$ cat src/rtl/coord_link_pkg.sv
// Types and constants shared by the coordinate link receiver and its byte receiver.
package coord_link_pkg;

    localparam logic [7:0] SYNC_BYTE_DEFAULT = 8'hAA;
    localparam logic [7:0] COORD_CENTRE      = 8'd128;

    typedef enum logic [1:0] {
        IDLE,
        START,
        DATA,
        STOP
    } rx_state_t;

    typedef enum logic [1:0] {
        WAIT_SYNC,
        GET_X,
        GET_Y,
        GET_SUM
    } pkt_state_t;

    function automatic logic [7:0] frame_checksum(input logic [7:0] x, input logic [7:0] y);
        return x ^ y;
    endfunction

endpackage

$ cat src/rtl/uart_byte_rx.sv
// 8N1 byte receiver: synchronizes the raw serial pin and recovers one byte per character.
module uart_byte_rx
    import coord_link_pkg::*;
#(
    parameter int CLK_FREQ  = 50000000,
    parameter int BAUD_RATE = 9600
) (
    input  logic       clk,
    input  logic       reset_n,
    input  logic       rx_pin,
    output logic       byte_valid,
    output logic [7:0] byte_data,
    output logic       frame_err
);

    // byte_valid and frame_err are single-cycle strobes with no backpressure:
    // byte_data is meaningful only in the cycle byte_valid is high, and the
    // consumer must take it then. The two strobes are never high together.

    localparam int BAUD_TICK = CLK_FREQ / BAUD_RATE;
    localparam int HALF_TICK = BAUD_TICK / 2;
    localparam int CNT_W     = $clog2(BAUD_TICK + 1);

    localparam logic [CNT_W-1:0] BIT_LAST  = CNT_W'(BAUD_TICK - 1);
    localparam logic [CNT_W-1:0] HALF_LAST = CNT_W'(HALF_TICK - 1);
    localparam logic [CNT_W-1:0] CNT_ONE   = CNT_W'(1);

    logic             rx_meta;
    logic             rx_sync;
    logic             rx_prev;
    rx_state_t        rx_state;
    logic [CNT_W-1:0] tick_cnt;
    logic [2:0]       bit_idx;
    logic [7:0]       shift;

    // rx_prev lets IDLE react only to a 1->0 transition, so a stuck-low line cannot retrigger.
    always_ff @(posedge clk) begin
        if (!reset_n) begin
            rx_meta <= 1'b1;
            rx_sync <= 1'b1;
            rx_prev <= 1'b1;
        end else begin
            rx_meta <= rx_pin;
            rx_sync <= rx_meta;
            rx_prev <= rx_sync;
        end
    end

    always_ff @(posedge clk) begin
        if (!reset_n) begin
            rx_state   <= IDLE;
            tick_cnt   <= '0;
            bit_idx    <= '0;
            shift      <= '0;
            byte_valid <= 1'b0;
            byte_data  <= '0;
            frame_err  <= 1'b0;
        end else begin
            byte_valid <= 1'b0;
            frame_err  <= 1'b0;
            case (rx_state)
                IDLE: begin
                    tick_cnt <= '0;
                    if (rx_prev && !rx_sync) begin
                        rx_state <= START;
                    end
                end
                START: begin
                    if (tick_cnt == HALF_LAST) begin
                        tick_cnt <= '0;
                        bit_idx  <= '0;
                        rx_state <= rx_sync ? IDLE : DATA;
                    end else begin
                        tick_cnt <= tick_cnt + CNT_ONE;
                    end
                end
                DATA: begin
                    if (tick_cnt == BIT_LAST) begin
                        tick_cnt <= '0;
                        shift    <= {rx_sync, shift[7:1]};
                        bit_idx  <= bit_idx + 3'd1;
                        if (bit_idx == 3'd7) begin
                            rx_state <= STOP;
                        end
                    end else begin
                        tick_cnt <= tick_cnt + CNT_ONE;
                    end
                end
                STOP: begin
                    if (tick_cnt == BIT_LAST) begin
                        tick_cnt <= '0;
                        rx_state <= IDLE;
                        if (rx_sync) begin
                            byte_valid <= 1'b1;
                            byte_data  <= shift;
                        end else begin
                            frame_err <= 1'b1;
                        end
                    end else begin
                        tick_cnt <= tick_cnt + CNT_ONE;
                    end
                end
                default: rx_state <= IDLE;
            endcase
        end
    end

endmodule

$ cat src/rtl/coord_packet_rx.sv
// Frames received bytes into sync/X/Y/checksum packets and publishes only checksum-clean pairs.
module coord_packet_rx
    import coord_link_pkg::*;
#(
    parameter int         CLK_FREQ      = 50000000,
    parameter int         BAUD_RATE     = 9600,
    parameter logic [7:0] SYNC_BYTE     = SYNC_BYTE_DEFAULT,
    parameter int         TIMEOUT_BAUDS = 30
) (
    input  logic       clk50mhz,
    input  logic       reset_n,
    input  logic       uart_rx,
    output logic [7:0] coord_x,
    output logic [7:0] coord_y,
    output logic       coord_valid,
    output logic       frame_err,
    output logic       csum_err,
    output logic [7:0] err_count
);

    localparam int BAUD_TICK      = CLK_FREQ / BAUD_RATE;
    localparam int TIMEOUT_CYCLES = TIMEOUT_BAUDS * BAUD_TICK;
    localparam int TMO_W          = $clog2(TIMEOUT_CYCLES + 1);

    localparam logic [TMO_W-1:0] TMO_LAST = TMO_W'(TIMEOUT_CYCLES - 1);
    localparam logic [TMO_W-1:0] TMO_ONE  = TMO_W'(1);

    logic             byte_valid;
    logic [7:0]       byte_data;
    pkt_state_t       pkt_state;
    logic [7:0]       x_stage;
    logic [7:0]       y_stage;
    logic [TMO_W-1:0] tmo_cnt;

    uart_byte_rx #(
        .CLK_FREQ  (CLK_FREQ),
        .BAUD_RATE (BAUD_RATE)
    ) u_byte_rx (
        .clk        (clk50mhz),
        .reset_n    (reset_n),
        .rx_pin     (uart_rx),
        .byte_valid (byte_valid),
        .byte_data  (byte_data),
        .frame_err  (frame_err)
    );

    // Bytes are positional once sync is seen: a SYNC_BYTE value in X or Y is plain data.
    always_ff @(posedge clk50mhz) begin
        if (!reset_n) begin
            pkt_state   <= WAIT_SYNC;
            x_stage     <= '0;
            y_stage     <= '0;
            tmo_cnt     <= '0;
            coord_x     <= COORD_CENTRE;
            coord_y     <= COORD_CENTRE;
            coord_valid <= 1'b0;
            csum_err    <= 1'b0;
        end else begin
            coord_valid <= 1'b0;
            csum_err    <= 1'b0;
            if (frame_err) begin
                pkt_state <= WAIT_SYNC;
                x_stage   <= '0;
                y_stage   <= '0;
                tmo_cnt   <= '0;
            end else if (byte_valid) begin
                tmo_cnt <= '0;
                case (pkt_state)
                    WAIT_SYNC: begin
                        if (byte_data == SYNC_BYTE) begin
                            pkt_state <= GET_X;
                        end
                    end
                    GET_X: begin
                        x_stage   <= byte_data;
                        pkt_state <= GET_Y;
                    end
                    GET_Y: begin
                        y_stage   <= byte_data;
                        pkt_state <= GET_SUM;
                    end
                    GET_SUM: begin
                        if (byte_data == frame_checksum(x_stage, y_stage)) begin
                            coord_x     <= x_stage;
                            coord_y     <= y_stage;
                            coord_valid <= 1'b1;
                        end else begin
                            csum_err <= 1'b1;
                        end
                        pkt_state <= WAIT_SYNC;
                    end
                    default: pkt_state <= WAIT_SYNC;
                endcase
            end else if (pkt_state != WAIT_SYNC) begin
                // A stalled partial frame is dropped silently; it is not a line error.
                if (tmo_cnt == TMO_LAST) begin
                    tmo_cnt   <= '0;
                    pkt_state <= WAIT_SYNC;
                end else begin
                    tmo_cnt <= tmo_cnt + TMO_ONE;
                end
            end
        end
    end

    always_ff @(posedge clk50mhz) begin
        if (!reset_n) begin
            err_count <= '0;
        end else if ((frame_err || csum_err) && (err_count != 8'hFF)) begin
            err_count <= err_count + 8'd1;
        end
    end

endmodule

$ cat config.mk
export PLATFORM = ihp-sg13g2
export DESIGN_NAME = coord_packet_rx
export DESIGN_NICKNAME = d
export VERILOG_FILES = /design/src/rtl/coord_link_pkg.sv /design/src/rtl/uart_byte_rx.sv /design/src/rtl/coord_packet_rx.sv
export SDC_FILE = /design/constraint.sdc
export NUM_CORES = 1
export LEC_CHECK = 0
export CORE_ASPECT_RATIO = 0.5
export CORE_MARGIN = 30
export CORE_UTILIZATION = 30
export DETAILED_ROUTE_END_ITERATION = 10
export DONT_BUFFER_PORTS = 1
export GPL_TIMING_DRIVEN = 0
export PLACE_DENSITY = 0.44
export SLEW_MARGIN = 10
export SYNTH_ARGS = -nofsm -noshare
export SYNTH_HDL_FRONTEND = slang
export SYNTH_HIERARCHICAL = 1
export SYNTH_SLANG_ARGS = --single-unit
$ cat constraint.sdc
create_clock -name clk50mhz -period 2.7 [get_ports clk50mhz]
set_input_delay 0.675 -clock clk50mhz [delete_from_list [all_inputs] [get_ports clk50mhz]]
set_output_delay 0.675 -clock clk50mhz [all_outputs]
set_load 0.005 [all_outputs]
==> impl_metrics.toml, run 1 <==
[run_status]
outcome = "complete, but fails checks"
violations = "fanout limit"

[timing]
whs_ns = 0.264
fin_crit_sh_pct = 77.3
fin_crit_ns = 2.09
tightest_slew_ns = 0.628
rsz0062_at_grt = "false"
max_freq_mhz = 479
skew_ns = 0.00421
report.final.slew_viol_count = 0
timing_hold_violations_final = 0
setup_viol = 0
slew_headroom_pct = 75.0
drv_fanout = 1
tns_ns = 0

[logic_synthesis]
synthSimpleGateAreaFrac_pct = 25.7
syn_area_um2 = 9330
netlist_top_cells_count = "101 x dfrbpq_1, 60 x and2_1, 58 x nand2_1"
yosys_warnings = 4
synthXorXnorAreaFrac_pct = 7.78
synth_compound_area_share_pct = 5.70
syn_area_per_cell_um2 = 17.5
synth_seq_cells = 101
synth_cell_types = 31
synth_most_common_cell = "dfrbpq_1"
ys.flop_type = "dfrbpq_1"
ys_seq_area_share_pct = 53.0
synth_comb_area_leader = "simple AND/OR/NAND/NOR gates"
synthTopCellsByArea = "dfrbpq_1 53%, and2_1 5.8%, nand2_1 4.5%, xnor2_1 3.9%, xor2_1 3.9%"
synth_top_area_share_pct = 53.0
muxShareOfSynthArea_pct = 4.80
synth_area_leader_cell = "dfrbpq_1"
syn_inst = 534

[setup_path]
critical_path_required_ns = 2.88
end_kind = "flip-flop"
crit_fanout = 8
cp.arrival_ns = 2.27
cp-start-kind = "flip-flop"
max_stage_delay_ns = 0.58
r2r_setup_slack_ns = 0.61
path_cells = "xor2_1 -> xnor2_1 -> nand4_1 -> nor4_2 -> buf_8 -> buf_1 -> mux2_1"
critPathKind = "flip-flop to flip-flop"
cp_slowest_cell = "nor4_2"

[clock_tree]
cts_max_path_buffers = 2
tritoncts = "built"
root_buffer = "buf_8"
cts-resized-gates = 0
numCtsBuffers = 17
cts.reportedPaths.clkPinSlew_ns = 0.03
clock_latency_ns = 0.30
clock_sinks = 101
cts_setup_buffers = 0
htree_levels = 4
cts-hold-fix-buffers = 0

[pwr]
cellInternalPower_mw = 2.93
power.density_nw_per_um2 = 313
vdd_drop_max_uv = 3670
p_sw_mw = 0.516
swShare_pct = 15.0
pwr-share-clk_pct = 39.9
p_comb_share_pct = 1.5
pwr-share-seq_pct = 58.6
power_mw = 3.44
leakage_nw = 1240

[placed_design]
io_buffers = 0
gp_congestion = 0.485
dpl.hpwl_um = 12700

[flow_run]
cap_violations = 0

[floorplanning]
die_y_um = 185
rows = 32
dieArea_um2 = 57100
die_w_um = 309
nWellTaps = 0
io_pins = 30
core_area_um2 = 30100
initial_core_util_pct = 31.0

[finish]
largest_reg_flops = 18
n_antenna_cell = 0
reg_top3 = "tmo_cnt (18), u_byte_rx/tick_cnt (13)"
nets = 674
drive_gt1_share_pct = 4.56
area_growth_pct = 17.9
max_flop_register = "tmo_cnt"
post-route-util_pct = 36.5

[global_routing]
antenna_found_initial = 0
grt_pass1_wl_um = 26300
grtUsageTotal_pct = 4.04
overflow = 0
grt_max_degree = 17
grt_pass1_vias = 4057

[min_path]
hold_path_class = "flip-flop to flip-flop"

[route]
viasPerCell = 5.57
wl_per_cell_um = 24.4
first_pass_iters = 4
drc = 0
vias = 3789
drtIter0Drc = 165
ant_nets = 0
drt-total-wl_um = 16600
==> worst max-delay path, delay by kind of cell, from the launching register on <==
kind          cells  cell delay [ns]
buf+inv           2             0.44
simple gates      2             0.80
mux               1             0.22
xor+xnor          2             0.26
flops             1             0.25
==> cells by family after synthesis <==
group,count (synthesis)
other,2
DFF,101
and+or+nand+nor,264
muxes,24
AOI/OAI and AO/OA,56
buffers and inverters,37
xor gates and xnor gates,50
==> worst paths after layout <==
path,depth (start not counted),to,start
hold reg to reg,1,u_byte_rx/rx_sync,u_byte_rx/rx_meta
setup / recovery,7,coord_y[3],u_byte_rx/byte_data[7]
hold / removal,1,u_byte_rx/rx_sync,u_byte_rx/rx_meta
setup reg to reg,7,coord_y[3],u_byte_rx/byte_data[7]
==> layer usage <==
layer   wire length (µm)  global-route usage (%)  vias up
Metal3              8150                    7.35       30
Metal1                 -                       -     2075
Metal4               184                  0.0682        0
Metal5                 0                       0        -
Metal2              8270                    8.89     1684
==> cell type report <==
class | instances | area [µm²]
fillers | 1952 | 19100
flip-flops and latches | 101 | 4950
multi-input cells | 394 | 4100
clock buffers | 17 | 749
tie cells | 101 | 733
plain buffers | 23 | 192
repair buffers | 19 | 138
inverters | 14 | 76.2
clock inverters | 11 | 59.9
==> cell usage in the layout (no fill, tap or decap), types with 3 or more instances in the layout <==
cell type  count
a21oi_1       30
a221oi_1       4
and2_1        60
and3_1         3
and4_1         4
buf_1         39
buf_16        16
dfrbpq_1     101
inv_1         25
mux2_1        17
mux2_2         7
nand2_1       58
nand2b_1      19
nand3_1       19
nand3b_1       3
nand4_1       19
nor2_1        38
nor2b_1        8
nor3_1        12
nor4_1        10
nor4_2         4
o21ai_1       21
or4_1          4
tiehi        101
xnor2_1       25
xor2_1        25
==> power groups by stage <==
stage          Combinational, mW  Sequential [mW]  Clock (mW)
2_1_floorplan             0.0328             2.04           0
3_3_place_gp              0.0441             2.04           0
3_5_place_dp              0.0494             2.04           0
4_1_cts                   0.0496             2.02        1.41
5_1_grt                   0.0592             2.02        1.47
6_report                  0.0500             2.02        1.37
==> per-stage QoR <==
step	cell area, µm²	instances	setup WS [ns]
5_1_grt	11000	680	0.428
3_3_place_gp	10000	633	0.841
2_1_floorplan	10000	633	1.26
6_report	11000	680	0.612
3_5_place_dp	10200	652	0.588
4_1_cts	11000	680	0.590
Power figures use the tool's default switching activity.
==> inputs of run 2 (changes only) <==
- PLACE_DENSITY: 0.44 -> 0.45
- clock period: 2.7 -> 1.7 ns (I/O delays scaled with it)
==> run 2 against run 1 <==
Via count fell by 0.77%. Clock-buffer cell count unchanged. Combinational power is 60% higher. Global-route usage hardly changed. Sequential power rose by 59%. Critical endpoint is now u_byte_rx/byte_data[1]. The flow still finishes with violations (fanout limit). Register-to-register slack got worse by 0.48 ns. Non-clock buffer count grew 3. Largest cell class unchanged. Clock power grew 59%. Flip-flop and latch count unchanged. Maximum frequency up 33%. Power is 59% higher. Cell area grew 0.23%. Highest routed layer unchanged.
==> impl_metrics.toml, run 2 (synthesis results as in run 1) <==
[timing]
setup_viol = 0
drv_fanout = 1
report.final.slew_viol_count = 0
timing_hold_violations_final = 0
whs_ns = 0.222
tns_ns = 0
slew_headroom_pct = 83.8
rsz0062_at_grt = "false"
fin_crit_ns = 1.57
fin_crit_sh_pct = 92.1
skew_ns = 0.00583
max_freq_mhz = 638
tightest_slew_ns = 0.405

[route]
drtIter0Drc = 134
drc = 0
wl_per_cell_um = 24.3
first_pass_iters = 4
viasPerCell = 5.51
vias = 3760
drt-total-wl_um = 16600
ant_nets = 0

[global_routing]
grt_use_metal4_pct = 0
overflow = 0
grt_max_degree = 17
grt_util_metal2_pct = 9.41
antenna_found_initial = 0
grtUsageTotal_pct = 4.02
busiest_layer = "Metal2"
grtUsagemetal3_pct = 6.93
grt_pass1_wl_um = 26200
grt_pass1_vias = 4052

[min_path]
min_from = "uart_rx"
hold_path_depth = 1
hold_path_class = "input port to flip-flop"
hold_end = "u_byte_rx/rx_meta"

[setup_path]
cp.arrival_ns = 1.75
crit_fanout = 8
critical_path_required_ns = 1.88
r2r_cells = 6
path_cells = "nand3_1 -> or4_1 -> buf_4 -> nor4_2 -> buf_1 -> mux2_1"
r2r_end = "u_byte_rx/byte_data[1]"
critPathKind = "flip-flop to flip-flop"
cp_slowest_cell = "buf_1"
end_kind = "flip-flop"
cp-start-kind = "flip-flop"
r2r_setup_slack_ns = 0.13
reg2reg_from = "u_byte_rx/tick_cnt[2]"
max_stage_delay_ns = 0.27

[finish]
max_flop_register = "tmo_cnt"
nets = 677
instances_no_fill = 683
fin_area_um2 = 11000
area_growth_pct = 18.1
n_antenna_cell = 0
reg_top3 = "tmo_cnt (18), u_byte_rx/tick_cnt (13)"
largest_reg_flops = 18
drive_gt1_share_pct = 4.83
most-common-layout-cells = "101 x dfrbpq_1, 101 x tiehi, 60 x and2_1"
post-route-util_pct = 36.6

[flow_run]
cap_violations = 0

[clock_tree]
cts.reportedPaths.clkPinSlew_ns = 0.03
clock_latency_ns = 0.30
numCtsBuffers = 17
clock_sinks = 101
root_buffer = "buf_8"
cts-hold-fix-buffers = 0
htree_levels = 4
tritoncts = "built"
cts_max_path_buffers = 2

[floorplanning]
initial_core_util_pct = 31.0
io_pins = 30
dieArea_um2 = 57100
die_w_um = 309
core_area_um2 = 30100
nWellTaps = 0
die_y_um = 185
rows = 32

[run_status]
outcome = "complete, but fails checks"
violations = "fanout limit"

[placed_design]
dpl.hpwl_um = 12600
gp_congestion = 0.478
dp_cells = 652
io_buffers = 0
place_area_um2 = 10200

[pwr]
power.density_nw_per_um2 = 496
leakage_nw = 1240
vdd_drop_max_uv = 7230
run 2: cell types whose count changed in the layout (fill, tap and decap cells not counted), sizes merged:
cell / before / now
buf: 59 / 62
run 2: worst max-delay path, delay by kind of cell, from the launching register on:
kind	cells	cell delay [ns]
buf+inv	2	0.36
mux	1	0.21
flops	1	0.23
simple gates	3	0.65
run 2: where the power goes:
part           switching [mW]  internal, mW
clock network           0.750          1.43
logic                  0.0651        0.0146
registers             0.00187          3.21
run 2: worst max path at each step:
stage,startpoint,end
after floorplan,u_byte_rx/byte_data[2],coord_x[4]
after global placement,u_byte_rx/byte_data[2],coord_y[3]
after detailed placement,u_byte_rx/byte_data[2],coord_y[1]
after CTS,u_byte_rx/byte_data[2],coord_x[4]
after global routing,u_byte_rx/byte_data[2],coord_y[5]
final,u_byte_rx/tick_cnt[2],u_byte_rx/byte_data[1]
run 2: final cells by class:
cell class                 instances  area [µm²]
fill                            1940       19100
timing repair buffer              22         163
tie                              101         733
inverter                          14        76.2
clock buffer                      17         749
multi-input combinational        394        4100
sequential                       101        4950
buffer                            23         192
clock inverter                    11        59.9
run 2: metal layers:
metal,vias to the layer above,part of all wire (%),wire length (µm)
Metal2,1664,53,8710
Metal1,2080,-,-
Metal4,0,0.40,66
Metal3,16,47,7810
Metal5,-,0,0
run 2: timing repair:
| item | 4_1_cts | 5_1_grt |
|---|---|---|
| gates resized for setup | 0 | 1 |
| endpoints found under the setup margin | 17 | 8 |
| setup buffers | 3 | 0 |
| pin swaps | 1 | 1 |
run 2: per-stage QoR:
| stage | setup WS (ns) | power, mW |
|---|---|---|
| floorplan | 0.255 | 3.29 |
| global placement | -0.220 | 3.31 |
| detailed placement | -0.427 | 3.32 |
| CTS | 0.0255 | 5.53 |
| global route | 0.0274 | 5.62 |
| finish | 0.134 | 5.47 |
==> inputs of run 3 (changes only) <==
- ABC_AREA: not set -> 1
- CAP_MARGIN: not set -> 20
- PLACE_DENSITY: 0.45 -> not set
==> run 3 against run 2 <==
The flow still finishes with violations (fanout limit). Via count down 3.4%. Global-route usage down 0.43 points. Clock-buffer cell count unchanged. Non-clock buffer count down 6. First-iteration DRC count up 21%. Largest cell class unchanged.
==> impl_metrics.toml, run 3 <==
[logic_synthesis]
synth_compound_area_share_pct = 13.0
synth_most_common_cell = "dfrbpq_1"
synth_top_area_share_pct = 58.0
yosys_warnings = 4
ys_seq_area_share_pct = 58.0
synth_comb_area_leader = "simple AND/OR/NAND/NOR gates"
synth_area_leader_cell = "dfrbpq_1"
muxShareOfSynthArea_pct = 0
syn_area_um2 = 8520
synthXorXnorAreaFrac_pct = 3.07
synthSimpleGateAreaFrac_pct = 19.0
synth_cell_types = 25
ys.flop_type = "dfrbpq_1"
synth_seq_cells = 101
syn_inst = 530
synthTopCellsByArea = "dfrbpq_1 58%, a21oi_1 6.6%, o21ai_1 6.0%, inv_1 5.5%, nor2_1 4.6%"
netlist_top_cells_count = "101 x dfrbpq_1, 86 x inv_1, 62 x a21oi_1"
syn_area_per_cell_um2 = 16.1

[run_status]
outcome = "complete, but fails checks"
violations = "fanout limit"

[finish]
area_growth_pct = 20.5
num-fill-cells = 1756
drive_gt1_share_pct = 5.56
ff_latch_area_um2 = 4950
n_antenna_cell = 0
most-common-layout-cells = "101 x tiehi, 99 x dfrbpq_1, 97 x inv_1"
fin_area_um2 = 10300
instances_no_fill = 683
post-route-util_pct = 36.8
reg_top3 = "tmo_cnt (18), u_byte_rx/tick_cnt (13)"
nets = 677
max_flop_register = "tmo_cnt"
final_common_cell = "tiehi"
largest_reg_flops = 18
multi_input_comb_area_um2 = 3000

[setup_path]
crit_fanout = 6
critPathKind = "flip-flop to flip-flop"
reg2reg_from = "pkt_state[0]"
critical_path_required_ns = 1.87
cp.arrival_ns = 1.75
end_kind = "flip-flop"
cp-start-kind = "flip-flop"
cp-startpoint = "pkt_state[0]"

[floorplanning]
nWellTaps = 0
core_area_um2 = 27900
dieArea_um2 = 53500
die_w_um = 298
initial_core_util_pct = 30.6
io_pins = 30
die_y_um = 179
rows = 31

[timing]
report.final.slew_viol_count = 0
whs_ns = 0.224
drv_fanout = 1
skew_ns = 0.00629
setup_viol = 0
tightest_slew_ns = 0.258
tns_ns = 0
timing_hold_violations_final = 0
fin_crit_ns = 1.58
fin_ws_ns = 0.119
fin_crit_sh_pct = 93.0
max_freq_mhz = 633
slew_headroom_pct = 89.7

[min_path]
min_from = "uart_rx"
hold_path_class = "input port to flip-flop"

[clock_tree]
cts_max_path_buffers = 2
clock_sinks = 101
tritoncts = "built"
cts.reportedPaths.clkPinSlew_ns = 0.03
numCtsBuffers = 17
cts-hold-fix-buffers = 0
clock_latency_ns = 0.30
root_buffer = "buf_8"
htree_levels = 4

[route]
first_pass_iters = 4
drtIter0Drc = 162
wl_per_cell_um = 20.7
drt-total-wl_um = 14100
drc = 0
vias = 3633
ant_nets = 0
viasPerCell = 5.32

[global_routing]
antenna_found_initial = 0
overflow = 0
grtUsageTotal_pct = 3.60
grt_pass1_wl_um = 22500
grt_pass1_vias = 3665
grt_max_degree = 17

[pwr]
power.density_nw_per_um2 = 547
power_mw = 5.61
vdd_drop_max_uv = 3510
leakage_nw = 1150

[placed_design]
gp_congestion = 0.464
post-place-ws_ns = -0.398
place_area_um2 = 9340
dpl.hpwl_um = 10800
dp_cells = 643
io_buffers = 0

[flow_run]
cap_violations = 0
-- run 3: critical path: stages (launching register included) --
cell,delay [ns]
dfrbpq_1,0.23
nor2_2,0.07
nor2_2,0.09
nand4_1,0.10
buf_2,0.11
nor3_2,0.12
nand4_1,0.14
buf_2,0.11
nor2_2,0.08
nand2_2,0.08
nor3_2,0.16
nand2_1,0.09
a21oi_1,0.08
-- run 3: final cells by class --
cell class,instances,share of cell area [%]
Clock buffer,17,7.30
Tie cell,101,7.14
Buffer,13,0.972
Timing Repair Buffer,26,1.96
Inverter,86,4.56
Sequential cell,101,48.2
Multi-Input combinational cell,328,29.3
Clock inverter,11,0.583
-- run 3: power by group --
part           switching, mW  internal, mW
sequential            0.0155          3.24
clock                  0.724          1.43
combinational          0.141        0.0614
-- run 3: cells by family after synthesis --
logic type	after synthesis
other cells	2
flops	101
xor+xnor	18
buf+inv	99
simple gates	189
compound gates	121
-- run 3: final timing paths --
kind,to,slack [ns],depth (start not counted)
setup / recovery,tmo_cnt[16],0.12,12
hold / removal,u_byte_rx/rx_meta,0.22,1
setup reg to reg,tmo_cnt[16],0.12,12
hold reg to reg,u_byte_rx/rx_sync,0.27,1
-- run 3: repair_timing --
action,CTS,global route
pin swaps,0,6
setup buffers,0,12
setup endpoints to repair,8,29
gates resized for setup,1,6
-- run 3: per-layer routing --
layer	vias to the layer above	part of all wire [%]	wire length [µm]	global-route usage (%)
Metal5	-	0	0	0
Metal3	51	40	5700	5.42
Metal1	2017	-	-	-
Metal2	1565	58	8160	9.46
Metal4	0	1.9	268	0
